**config.mk**
```make
export PLATFORM = asap7
export DESIGN_NAME = jk_ff_bank
export DESIGN_NICKNAME = d
export VERILOG_FILES = /design/src/rtl/jk_ff_bank.sv
export SDC_FILE = /design/constraint.sdc
export NUM_CORES = 1
export LEC_CHECK = 0
export BUFFER_PORTS_ARGS = -buffer_cell BUFx2_ASAP7_75t_R
export CAP_MARGIN = 0
export CORE_UTILIZATION = 40
export CORNER = BC
export DETAILED_ROUTE_END_ITERATION = 8
export PLACE_DENSITY_LB_ADDON = 0.05
export SYNTH_ARGS = -nofsm -noshare
export SYNTH_HDL_FRONTEND = slang
export SYNTH_SLANG_ARGS = --single-unit
```
**constraint.sdc**
```tcl
# times in ps, capacitances in fF
create_clock -name clk -period 205 [get_ports clk]
set_input_delay 10.25 -clock clk [delete_from_list [all_inputs] [get_ports clk]]
set_output_delay 10.25 -clock clk [all_outputs]
set_load 5 [all_outputs]
```
**src/rtl/jk_ff_bank.sv**
```systemverilog
// jk_ff_bank: a bank of WIDTH independent flip-flops whose per-bit behaviour
// is selected at run time by mode (00 JK, 01 SR, 10 D, 11 T).
// q is registered, q_n is its combinational inverse, chg pulses for one
// cycle whenever q takes a new value (reset loads excluded).
// Optional feature: define JK_FF_BANK_ERR_EN to enable a sticky err flag
// that records illegal SR inputs (S=R=1 on any bit during an enabled cycle).
// Without the macro err is constant 0 and err_clr is ignored.
module jk_ff_bank #(
    parameter int               WIDTH   = 8,
    parameter logic [WIDTH-1:0] RST_VAL = {WIDTH{1'b0}}
) (
    input  logic             clk,
    input  logic             rst,
    input  logic             en,
    input  logic [1:0]       mode,
    input  logic [WIDTH-1:0] j,
    input  logic [WIDTH-1:0] k,
    input  logic             err_clr,
    output logic [WIDTH-1:0] q,
    output logic [WIDTH-1:0] q_n,
    output logic             chg,
    output logic             err
);

    localparam logic [1:0] MODE_JK = 2'b00;
    localparam logic [1:0] MODE_SR = 2'b01;
    localparam logic [1:0] MODE_D  = 2'b10;
    localparam logic [1:0] MODE_T  = 2'b11;

    logic [WIDTH-1:0] q_q, q_d;
    logic             chg_q, chg_d;
    logic             err_q, err_d;

    // Per-bit next state for the selected mode; every bit is independent,
    // so the whole bank is expressed with bitwise vector operations.
    always_comb begin
        q_d = q_q;
        if (en) begin
            case (mode)
                // JK: set where J & ~Q, keep where ~K & Q; 11 toggles.
                MODE_JK: q_d = (j & ~q_q) | (~k & q_q);
                // SR: set on S-only, clear on R-only, hold on 00 and on 11.
                MODE_SR: q_d = (q_q | (j & ~k)) & ~(k & ~j);
                MODE_D:  q_d = j;
                MODE_T:  q_d = q_q ^ j;
                default: q_d = q_q;
            endcase
        end
    end

    // chg reports any bit difference between the new and current value;
    // with en=0 q_d equals q_q so this is naturally 0.
    always_comb begin
        chg_d = (q_d != q_q);
    end

`ifdef JK_FF_BANK_ERR_EN
    // Sticky error: a new illegal SR input wins over a same-cycle clear.
    always_comb begin
        err_d = err_q;
        if (en && (mode == MODE_SR) && (|(j & k))) begin
            err_d = 1'b1;
        end else if (err_clr) begin
            err_d = 1'b0;
        end
    end
`else
    // Feature disabled: err never sets and err_clr has no effect.
    logic unused_err_clr;
    assign unused_err_clr = err_clr;

    always_comb begin
        err_d = 1'b0;
    end
`endif

    // State registers; synchronous reset overrides every other input and
    // discards the update that would otherwise be taken on this edge.
    always_ff @(posedge clk) begin
        if (rst) begin
            q_q   <= RST_VAL;
            chg_q <= 1'b0;
            err_q <= 1'b0;
        end else begin
            q_q   <= q_d;
            chg_q <= chg_d;
            err_q <= err_d;
        end
    end

    assign q   = q_q;
    assign q_n = ~q_q;
    assign chg = chg_q;
    assign err = err_q;

endmodule

```
; ---- After elaboration in Yosys (flattened, before gate mapping)
; Cells that the tools add are included.
; Widths: inputs -> output; s select.
[op_classes]
addsub = 0
n_mul = 0
div = 0
order_cmp = 0
n_eq_ne = 4
shifts = 0
muxes = 2
bitwise = 12
reduce_logical = 1
[op_table]
columns = op, count
row1 = $and 8x8->8, 5
row2 = $not 8->8, 4
row3 = $pmux 8 s4, 1
row4 = $or 8x8->8, 2
row5 = $mux 8, 1
row6 = $ne 8x8->1, 1
row7 = $xor 8x8->8, 1
row8 = $eq 2x2->1 const B, 2
row9 = $eq 2x1->1 const B, 1
row10 = $logic_not 2->1, 1
[word_totals]
ff_bits = 9
latch_bits = 0
mem_bits_rw = 0
romBits = 0
in_bits = 22
out_inout_bits = 18
word_cells = 21
memories = 0

; ---- Longest topological paths before layout
; Gate-level depths: netlist of the first run.
[depth]
word_depth = 7
depth_mapped = 7
mapped_depth_nobuf = 6

; ---- Least setup slack after synthesis of the first run
; No wires, ideal clock.
[synth_path]
path_kind = register -> register
start = reg q_q[6] (netlist: q[6])
end = reg chg_q (netlist: chg)
setup_time_ps = 6.9
arrival_time_ps = 204.3
required_time_ps = 198.1
slack_ps = -6.3
stages_incl_launch_ff = 7
n_path_buf = 0
period_less_slack_ps = 211.3
cell_sequence = DFFHQNx1 -> INVx2 -> OA211x2 -> OA211x2 -> OR5x1 -> OR4x1 -> OA21x2
[synth_via]
elab_chain_len = 6
word_cells_on_any_way = 10
cone_classes = eq/ne: 1 / mux: 2 / bitwise: 7
[synth_lines]
columns = item, line_no
row1 = from (decl), 30  ; logic [WIDTH-1:0] q_q, q_d;
row2 = from (signal assigned), 85  ; q_q <= q_d;
row3 = $not 8->8, 41  ; MODE_JK: q_d = (j & ~q_q) | (~k & q_q);
row4 = $and 8x8->8, 41
row5 = $or 8x8->8, 41
row6 = $pmux 8 s4, 39  ; case (mode)
row7 = $mux 8, 38  ; if (en) begin
row8 = $ne 8x8->1 *, 54  ; chg_d = (q_d != q_q);
row9 = to (signal assigned), 86  ; chg_q <= chg_d;
row10 = to (decl), 31  ; logic chg_q, chg_d;
; Every way passes the cells marked *; elsewhere a longest branch is shown, timed or not.
; A chain may end at the register's enable or synchronous reset.

; ---- Worst setup path after layout of the first run
; Same ends and word-level chain as after synthesis.

==> metrics.csv, run 1 <==
stage;metric;value;unit
run_status;run_status;finished, final reports clean;
placement;gp_congestion;0.4816;
worst_setup_path;cp_max_fo;4;
pwr;power_frac_seq;0.331;
timing;fin_crit;186.1;ps
cts;ctsResizeCount;0;
timing;max_slew_margin;0.7707;
cts;tritoncts;built;
cts;cts.sinks;9;
die;die_h;8.109;um
yosys;synth_area;14.93;sq um
finish;antenna_cells;0;
route;drt-total-wl;369;um
cts;holdBufCountCts;0;
cts;cts_setup_buffers;0;
cts;numCtsBuffers;3;
grt;grt_pass1_wl;578;um
die;rows;22;
grt;grt_pass1_vias;1348;
worst_setup_path;crit_path_end_kind;register;
route;drtPass1Iterations;4;
pwr;irDropWorstVdd;2701;uV
finish;post_route_cells_drive_above_1_share;0.3764;
yosys;synthTopCellsByArea;DFFHQNx1, NAND2x1, INVx1;
finish;nets;201;
grt;grt_max_degree;15;
die;core_region_area;35.93;sq um
timing;finalSetupViolCount;0;
route;drt_iter0_markers;25;
timing;tns;0;ps
worst_setup_path;critPathArrivalTime;212;ps
route;via_count;1448;
timing;hold_ws;7.800;ps
yosys;synth_comb_area_leader;compound AO/OA/AOI/OAI gates;
finish;final-seq-area;2.654;sq um
die;initial_core_util;0.4156;
yosys;synth_top_area_frac;0.1758;
yosys;syn_nets;162;
grt;grtUsageTotal;0.06886;
yosys;synthXorXnorAreaFrac;0.01074;
route;drc;0;
route;routedWlPerCell;1.662;um
worst_setup_path;worst_setup_path_start_kind;register;
cts;htree_levels;1;
cts;clk_pin_slew;14;ps
yosys;synth-simple-area-share;0.2510;
yosys;ys_ff_latch;9;
yosys;synth_cell_types;30;
pwr;clkPwrFrac;0.213;
pwr;p_per_area;12510;nW/um^2
timing;fin_ws;18.87;ps
timing;worst_pin_slew;73.39;ps
finish;syn_to_final_growth;27.05;%
placement;hpwl;282.7;um
yosys;synthAdderAreaFrac;0;
timing;fin_worst_skew;1.643;ps
finish;fillCellCount;225;
cts;clockRootBuffer;BUFx2;
yosys;synth.largest_area_cell;DFFHQNx1;
timing;rsz0062_at_grt;no;
yosys;synth_warnings;1;
timing;maxSlewViolCount;0;
timing;clock.fmax;5373;MHz
pwr;p_sw;0.00009322;W
yosys;synthCells;140;
placement;port_buffers;37;
route;vias_per_cell;6.523;
die;num_io_pins;40;
yosys;synth_compound_area_frac;0.4434;
worst_setup_path;worstPathRequired;231;ps
yosys;avgSynthCellArea;0.1066;sq um
worst_hold_path;hold_class;in2reg;
placement;place_ws;16.81;ps
finish;multi_input_area;10.53;sq um
cts;cts_buffer_depth;2;
pwr;p_int;0.0001442;W
job;maxCapViolations;0;
cts;insertion_delay;29;ps
pwr;p_leak;10.89;nW
yosys;ys_seq_area_frac;0.1758;
die;die_w;8.109;um
die;die-area;65.76;sq um
timing;fin_crit_sh;0.9080;
timing;hold_viol_final;0;
grt;overflow;0;
pwr;p_comb_frac;0.455;
route;ant_nets;0;
worst_setup_path;path_class;reg2reg;
pwr;swShare;0.3927;
[cells in the mapped netlist]
master    count
OA211x2       7
NAND2x1      18
AND3x1        3
OAI21x1       4
OR2x2         1
AO22x1        7
INVx2         2
BUFx3         1
AOI22x1       2
XOR2x2        1
BUFx6f        1
OA222x2       1
OA21x2        5
AO32x1        1
NOR2x1        1
OR3x1         8
AOI21x1       5
OAI22x1       1
AND2x2        4
DFFHQNx1      9
BUFx2         4
OR5x1         1
AO221x1       7
INVx1        25
AOI211x1      3
OR4x1         2
AND4x1        2
NAND3x1       1
TIELOx1       1
AO21x1       12
[cells by family (layout without fill, tap and decap cells)]
| logic type | Yosys count | count (layout) |
|---|---|---|
| xor gates and xnor gates | 1 | 1 |
| and+or+nand+nor | 41 | 41 |
| other | 1 | 1 |
| buffers and inverters | 33 | 71 |
| AOI/OAI and AO/OA | 55 | 55 |
| DFF | 9 | 9 |
[cell usage in the layout (no fill, tap or decap)]
| cell | count |
|---|---|
| BUFx2 | 41 |
| INVx2 | 2 |
| AOI211x1 | 3 |
| NAND2x1 | 18 |
| OA21x2 | 5 |
| TIELOx1 | 1 |
| INVx1 | 25 |
| AND3x1 | 3 |
| NAND3x1 | 1 |
| OA222x2 | 1 |
| OR2x2 | 1 |
| AOI21x1 | 5 |
| OA211x2 | 7 |
| XOR2x2 | 1 |
| NOR2x1 | 1 |
| AND2x2 | 4 |
| AO221x1 | 7 |
| OR3x1 | 8 |
| AO22x1 | 7 |
| OR4x1 | 2 |
| AO21x1 | 12 |
| BUFx3 | 3 |
| OR5x1 | 1 |
| OAI22x1 | 1 |
| AO32x1 | 1 |
| OAI21x1 | 4 |
| AND4x1 | 2 |
| DFFHQNx1 | 7 |
| AOI22x1 | 2 |
| DFFHQNx2 | 2 |
[worst max-delay path, cell delays in order (launching register included)]
cell and delay [ps]:
DFFHQNx2 46, INVx2 10, OA211x2 28, OA211x2 25
OR5x1 32, OR4x1 25, OA21x2 17
[metrics by stage]
stage	std cells	total power (W)	utilization	instance area (sq um)
after floorplan	140	0.0001576	-	14.96
after global placement	218	0.0001879	0.5199	18.68
after detailed placement	218	0.0001888	0.5199	18.68
after CTS	222	0.0002387	0.5280	18.97
after global routing	222	0.0002453	0.5280	18.97
final	222	0.0002374	0.5280	18.97
[final timing paths]
kind                            from    to  slack [ps]  depth (start not counted)
worst max register to register  q[6]   chg          19                          6
worst max-delay path            q[6]   chg          19                          6
worst min-delay path             rst   chg           8                          3
worst min register to register  q[2]  q[2]          53                          2
[power groups by stage]
stage	combinational, W	sequential (W)	clock (W)
floorplan	0.0000709	0.0000867	0
global placement	0.000107	0.0000806	0
detailed placement	0.000108	0.0000808	0
CTS	0.000108	0.0000787	0.0000517
global route	0.000113	0.0000791	0.0000536
finish	0.000108	0.0000787	0.0000507
[layer usage]
| layer | track usage | routed length [um] | up-vias |
|---|---|---|---|
| M1 | - | - | 577 |
| M2 | 0.1450 | 133 | 753 |
| M7 | 0 | 0 | - |
| M6 | 0 | 0 | 0 |
| M5 | 0.02752 | 20 | 0 |
| M3 | 0.1337 | 178 | 91 |
| M4 | 0.03121 | 35 | 27 |
[flip-flops by register name, summed over array words and instances (netlist names)]
| signal | cells |
|---|---|
| q | 8 |
| chg | 1 |
[layout make-up]
class,instances,share of cell area
clock buffers,4,0.01537
inverters,27,0.06380
multi-input cells,97,0.5550
flip-flops and latches,9,0.1399
well taps,44,0.06764
tie cells,1,0.002306
repair buffers,40,0.1560
No activity file was read; power rests on OpenSTA's default activity.
==> inputs of run 2 (changes only) <==
RECOVER_POWER = 50   (was default)
==> run 2 against run 1 <==
Fmax shrank 2.4%. Clock skew is the same. Global-route usage is the same. Die area is the same. Critical path type unchanged.
==> metrics.csv, run 2 (synthesis results as in run 1) <==
stage;metric;value;unit;change
die;die_h;8.109;um;unchanged
worst_hold_path;hold_path_depth;3;;unchanged
finish;fillCellCount;225;;unchanged
cts;clockRootBuffer;BUFx2;;
pwr;p_leak;10.86;nW;-0.28%
finish;multi_input_area;10.53;sq um;unchanged
die;core_region_area;35.93;sq um;unchanged
worst_setup_path;worst_setup_path_start_kind;register;;
cts;holdBufCountCts;0;;unchanged
placement;hpwl;282.7;um;unchanged
pwr;swShare;0.3922;;-0.0005185
cts;ctsResizeCount;0;;unchanged
worst_setup_path;rr_worst_depth;6;;unchanged
pwr;irDropWorstVdd;2699;uV;about the same
placement;port_buffers;37;;unchanged
worst_setup_path;critPathArrivalTime;217;ps;+5 ps
timing;rsz0062_at_grt;no;;
pwr;p_comb_frac;0.455;;about the same
cts;numCtsBuffers;3;;unchanged
worst_setup_path;crit_path_end_kind;register;;
die;initial_core_util;0.4156;;unchanged
grt;grt_pass1_wl;578;um;unchanged
finish;syn_to_final_growth;26.85;%;
worst_hold_path;hold_class;in2reg;;
die;rows;22;;unchanged
worst_setup_path;startpoint;q[6];;
timing;fin_worst_skew;1.643;ps;unchanged
grt;grtUsageTotal;0.06886;;unchanged
finish;largest_reg_flops;8;;unchanged
route;drt_iter0_markers;25;;unchanged
placement;gp_congestion;0.4816;;unchanged
worst_setup_path;reg2reg_from;q[6];;
timing;maxSlewViolCount;0;;unchanged
grt;overflow;0;;unchanged
job;maxCapViolations;0;;unchanged
route;drc;0;;unchanged
cts;insertion_delay;29;ps;about the same
timing;clock.fmax;5241;MHz;-2.4%
route;drtPass1Iterations;4;;unchanged
cts;cts.sinks;9;;unchanged
pwr;power_frac_seq;0.331;;about the same
cts;clk_pin_slew;14;ps;about the same
timing;finalSetupViolCount;0;;unchanged
finish;nets;201;;unchanged
route;routedWlPerCell;1.662;um;unchanged
worst_setup_path;reg2reg_setup_slack;14;ps;-5 ps
cts;htree_levels;1;;unchanged
timing;hold_viol_final;0;;unchanged
run_status;run_status;finished, final reports clean;;
timing;fin_crit_sh;0.9308;;+0.02279
finish;antenna_cells;0;;unchanged
die;num_io_pins;40;;unchanged
worst_setup_path;path_class;reg2reg;;
cts;cts_setup_buffers;0;;unchanged
worst_setup_path;crit_path_end;chg;;
cts;tritoncts;built;;
die;die_w;8.109;um;unchanged
route;ant_nets;0;;unchanged
finish;post_route_cells_drive_above_1_share;0.3652;;-0.01124
cts;cts_buffer_depth;2;;unchanged
worst_setup_path;worstPathRequired;231;ps;about the same
route;drt-total-wl;369;um;unchanged
finish;stdcell_count;222;;unchanged
pwr;p_int;0.0001441;W;about the same
die;die-area;65.76;sq um;unchanged
finish;mostFrequentLayoutCells;BUFx2, INVx1, NAND2x1, AO21x1, OR3x1;;
timing;tns;0;ps;unchanged
route;dr_wl_m3;178;um;unchanged
worst_setup_path;cp_max_fo;4;;unchanged
route;vias_per_cell;6.523;;unchanged
pwr;p_per_area;12520;nW/um^2;about the same
finish;final-seq-area;2.654;sq um;unchanged
timing;worst_pin_slew;73.39;ps;unchanged
finish;final_common_cell;BUFx2;;
route;wl_m4;35;um;unchanged
pwr;p_sw;0.00009298;W;-0.26%
worst_setup_path;timing.rr.end;chg;;
route;via_count;1448;;unchanged
grt;grt_max_degree;15;;unchanged
route;wl_m2;133;um;unchanged
timing;fin_crit;190.8;ps;+4.672 ps
grt;grt_pass1_vias;1348;;unchanged
timing;max_slew_margin;0.7707;;unchanged
placement;placed_cells;218;;unchanged
pwr;clkPwrFrac;0.214;;about the same
[run 2: cell types whose count changed in the layout (fill, tap and decap cells not counted)]
cell   previous run  this run
INVx2             2         0
INVx1            25        27
[run 2: per-stage QoR]
| step | hold slack (ps) | area [sq um] | total power, W | worst slack (ps) | utilization |
|---|---|---|---|---|---|
| 6_report | 7.799 | 18.94 | 0.0002371 | 14.20 | 0.5272 |
| 2_1_floorplan | 14.58 | 14.96 | 0.0001576 | 1.363 | - |
| 3_3_place_gp | 39.29 | 18.68 | 0.0001879 | 19.10 | 0.5199 |
| 4_1_cts | 7.245 | 18.97 | 0.0002387 | 19.38 | 0.5280 |
| 3_5_place_dp | 39.61 | 18.68 | 0.0001888 | 16.81 | 0.5199 |
| 5_1_grt | 8.310 | 18.94 | 0.0002450 | 11.96 | 0.5272 |
[run 2: routing by layer]
layer,track usage,vias up,part of all wire
M7,0,-,0
M3,0.1337,91,0.48
M4,0.03121,27,0.095
M2,0.1450,753,0.36
M6,0,0,0
M1,-,577,-
M5,0.02752,0,0.054
[run 2: worst min-delay path by stage]
stage,start,to,slack [ps]
after floorplan,rst,chg,15
after detailed placement,rst,chg,40
final,rst,chg,8
after CTS,rst,chg,7
after global routing,rst,chg,8
after global placement,rst,chg,39
[run 2: area by class of cell]
type,count,area share
Multi-Input combinational cell,97,0.5558
Tie cell,1,0.002309
Timing Repair Buffer,40,0.1563
Clock buffer,4,0.01540
Sequential cell,9,0.1401
Tap cell,44,0.06774
Inverter,27,0.06236
[run 2: critical path, stage by stage, from the launching register on]
cell and delay [ps]:
DFFHQNx2 44, INVx1 14, OA211x2 30, OA211x2 25, OR5x1 32, OR4x1 25
OA21x2 17
[run 2: power by group through the flow]
stage               logic [W]  registers [W]  clock network (W)
floorplan           0.0000709      0.0000867                  0
global placement     0.000107      0.0000806                  0
detailed placement   0.000108      0.0000808                  0
CTS                  0.000108      0.0000787          0.0000517
global route         0.000112      0.0000789          0.0000536
finish               0.000108      0.0000785          0.0000507
==> inputs of run 3 (changes only) <==
CORE_ASPECT_RATIO = 1.2   (was default)
==> run 3 against run 2 <==
Non-clock buffer count stayed put. Clock power is 2% higher. Via count is 0.76% higher. Sequential share of layout area is 0.086 points lower. Clock skew is 0.39 ps lower. Largest power group unchanged. Sequential cell count stayed put. Register-to-register slack hardly changed. Combinational power hardly changed. Fmax is 0.77% higher. Utilization is 0.67 points higher. Final cell count is 1.8% higher.
==> metrics.csv, run 3 (synthesis results as in run 1) <==
stage;metric;value;unit;change
grt;grtUsageTotal;0.06777;;-0.001089
cts;clk_pin_slew;15;ps;about the same
cts;cts_setup_buffers;0;;unchanged
placement;port_buffers;37;;unchanged
cts;holdBufCountCts;0;;unchanged
worst_hold_path;hold_class;in2reg;;
timing;hold_viol_final;0;;unchanged
cts;insertion_delay;29;ps;about the same
finish;multi_input_area;10.53;sq um;unchanged
grt;grt_max_degree;14;;-1
timing;fin_worst_skew;1.255;ps;-0.3884 ps
worst_hold_path;holdPathEnd;chg;;
finish;final-seq-area;2.654;sq um;unchanged
pwr;p_leak;10.86;nW;unchanged
finish;nets;201;;unchanged
pwr;finalPower;0.0002381;W;+0.43%
worst_setup_path;crit_path_end_kind;register;;
worst_setup_path;slowest_stage;DFFHQNx2;;
die;die_h;8.692;um;+7.2%
grt;grt_pass1_vias;1358;;+0.74%
job;maxCapViolations;0;;unchanged
finish;final_common_cell;BUFx2;;
route;routedWlPerCell;1.628;um;-2.0%
worst_setup_path;cp_max_fo;4;;unchanged
finish;syn_to_final_growth;27.64;%;
timing;finalSetupViolCount;0;;unchanged
die;initial_core_util;0.4183;;+0.002713
route;drc;0;;unchanged
route;ant_nets;0;;unchanged
cts;numCtsBuffers;3;;unchanged
timing;fin_crit_sh;0.9236;;-0.007116
timing;clock.fmax;5281;MHz;+0.77%
cts;ctsResizeCount;0;;unchanged
finish;mostFrequentLayoutCells;BUFx2, INVx1, NAND2x1, AO21x1, OR3x1;;
finish;post_route_cells_drive_above_1_share;0.3652;;unchanged
cts;cts.sinks;9;;unchanged
timing;rsz0062_at_grt;no;;
route;drt_iter0_markers;54;;+120%
worst_setup_path;worst_setup_path_start_kind;register;;
route;via_count;1459;;+0.76%
timing;tns;0;ps;unchanged
timing;fin_crit;189.3;ps;-1.459 ps
worst_setup_path;timing.rr.end;chg;;
worst_hold_path;worstHoldStart;rst;;
die;die_w;7.577;um;-6.6%
route;drt-total-wl;368;um;-0.27%
finish;stdcell_count;226;;+1.8%
pwr;p_per_area;12490;nW/um^2;-0.19%
worst_setup_path;cp_cell_sequence;INVx1, OA211x2, OA211x2, OR5x1, OR4x1, OA21x2;;
run_status;run_status;finished, final reports clean;;
placement;gp_congestion;0.4943;;+2.6%
die;die-area;65.86;sq um;+0.16%
finish;antenna_cells;0;;unchanged
worst_setup_path;cpPeakStageDelay;44;ps;about the same
pwr;irDropWorstVdd;3884;uV;+44%
die;rows;24;;+9.1%
placement;placed_cells;222;;+1.8%
route;drtPass1Iterations;3;;-1
cts;cts_buffer_depth;2;;unchanged
timing;maxSlewViolCount;0;;unchanged
cts;clockRootBuffer;BUFx2;;
worst_setup_path;critPathArrivalTime;216;ps;about the same
finish;largest_reg_flops;8;;unchanged
die;core_region_area;35.69;sq um;-0.65%
worst_setup_path;reg2reg_setup_slack;16;ps;about the same
placement;hpwl;284.3;um;+0.57%
die;num_io_pins;40;;unchanged
cts;htree_levels;1;;unchanged
worst_setup_path;critPathMostFrequentCell;OA211x2;;
worst_setup_path;worstPathRequired;232;ps;about the same
route;vias_per_cell;6.456;;-1.0%
worst_setup_path;rr_worst_depth;6;;unchanged
worst_setup_path;path_delay_family;compound AO/OA/AOI/OAI gates;;
worst_setup_path;crit_buf_inv;1;;unchanged
timing;hold_ws;7.774;ps;-0.02436 ps
grt;overflow;0;;unchanged
cts;tritoncts;built;;
timing;max_slew_margin;0.7720;;+0.001285
worst_setup_path;reg2reg_from;q[6];;
timing;worst_pin_slew;72.97;ps;-0.4113 ps
worst_setup_path;path_class;reg2reg;;
worst_hold_path;hold_path_depth;3;;unchanged
grt;grt_pass1_wl;575;um;-0.52%
finish;fillCellCount;218;;-3.1%
-- run 3: cell counts in the layout (fill, tap and decap cells not counted) --
Identical to the previous run, type by type.
-- run 3: routing by layer --
| metal | vias to the layer above | share of wire | global-route usage | wire (um) |
|---|---|---|---|---|
| M1 | 577 | - | - | - |
| M2 | 772 | 0.37 | 0.1429 | 135 |
| M3 | 85 | 0.48 | 0.1313 | 177 |
| M4 | 25 | 0.087 | 0.02305 | 32 |
| M5 | 0 | 0.063 | 0.03308 | 23 |
| M6 | 0 | 0 | 0 | 0 |
| M7 | - | 0 | 0 | 0 |
-- run 3: through the flow --
stage                     cell area (sq um)  worst slack (ps)    util
after floorplan                       14.96             1.363       -
after global placement                18.79             20.59  0.5266
after detailed placement              18.79             19.76  0.5266
after CTS                             19.09             19.92  0.5347
after global routing                  19.06             11.60  0.5339
final                                 19.06             15.65  0.5339
-- run 3: cell type report --
cell class / instances / share of cell area
timing repair buffer: 40 / 0.1553
clock buffer: 4 / 0.01530
inverter: 27 / 0.06197
multi-input combinational: 97 / 0.5524
sequential: 9 / 0.1392
tap: 48 / 0.07345
tie: 1 / 0.002295
-- run 3: how the worst max path moves through the flow --
| stage | slack, ps | to | from | cells after the start |
|---|---|---|---|---|
| 2_1_floorplan | 1 | chg | q[6] | 6 |
| 3_3_place_gp | 21 | chg | q[6] | 6 |
| 3_5_place_dp | 20 | chg | q[6] | 6 |
| 4_1_cts | 20 | chg | q[6] | 6 |
| 5_1_grt | 12 | chg | q[6] | 6 |
| 6_report | 16 | chg | q[6] | 6 |
-- run 3: tightest hold or removal path, delay by kind of cell --
| kind | cells | cell delay (ps) |
|---|---|---|
| AOI/OAI and AO/OA | 1 | 12 |
| buffers and inverters | 2 | 25 |
-- run 3: power breakdown --
part | switching, W | internal (W)
logic | 0.0000625 | 0.0000453
registers | 0.00000547 | 0.0000730
clock network | 0.0000260 | 0.0000258
total | 0.0000940 | 0.000144
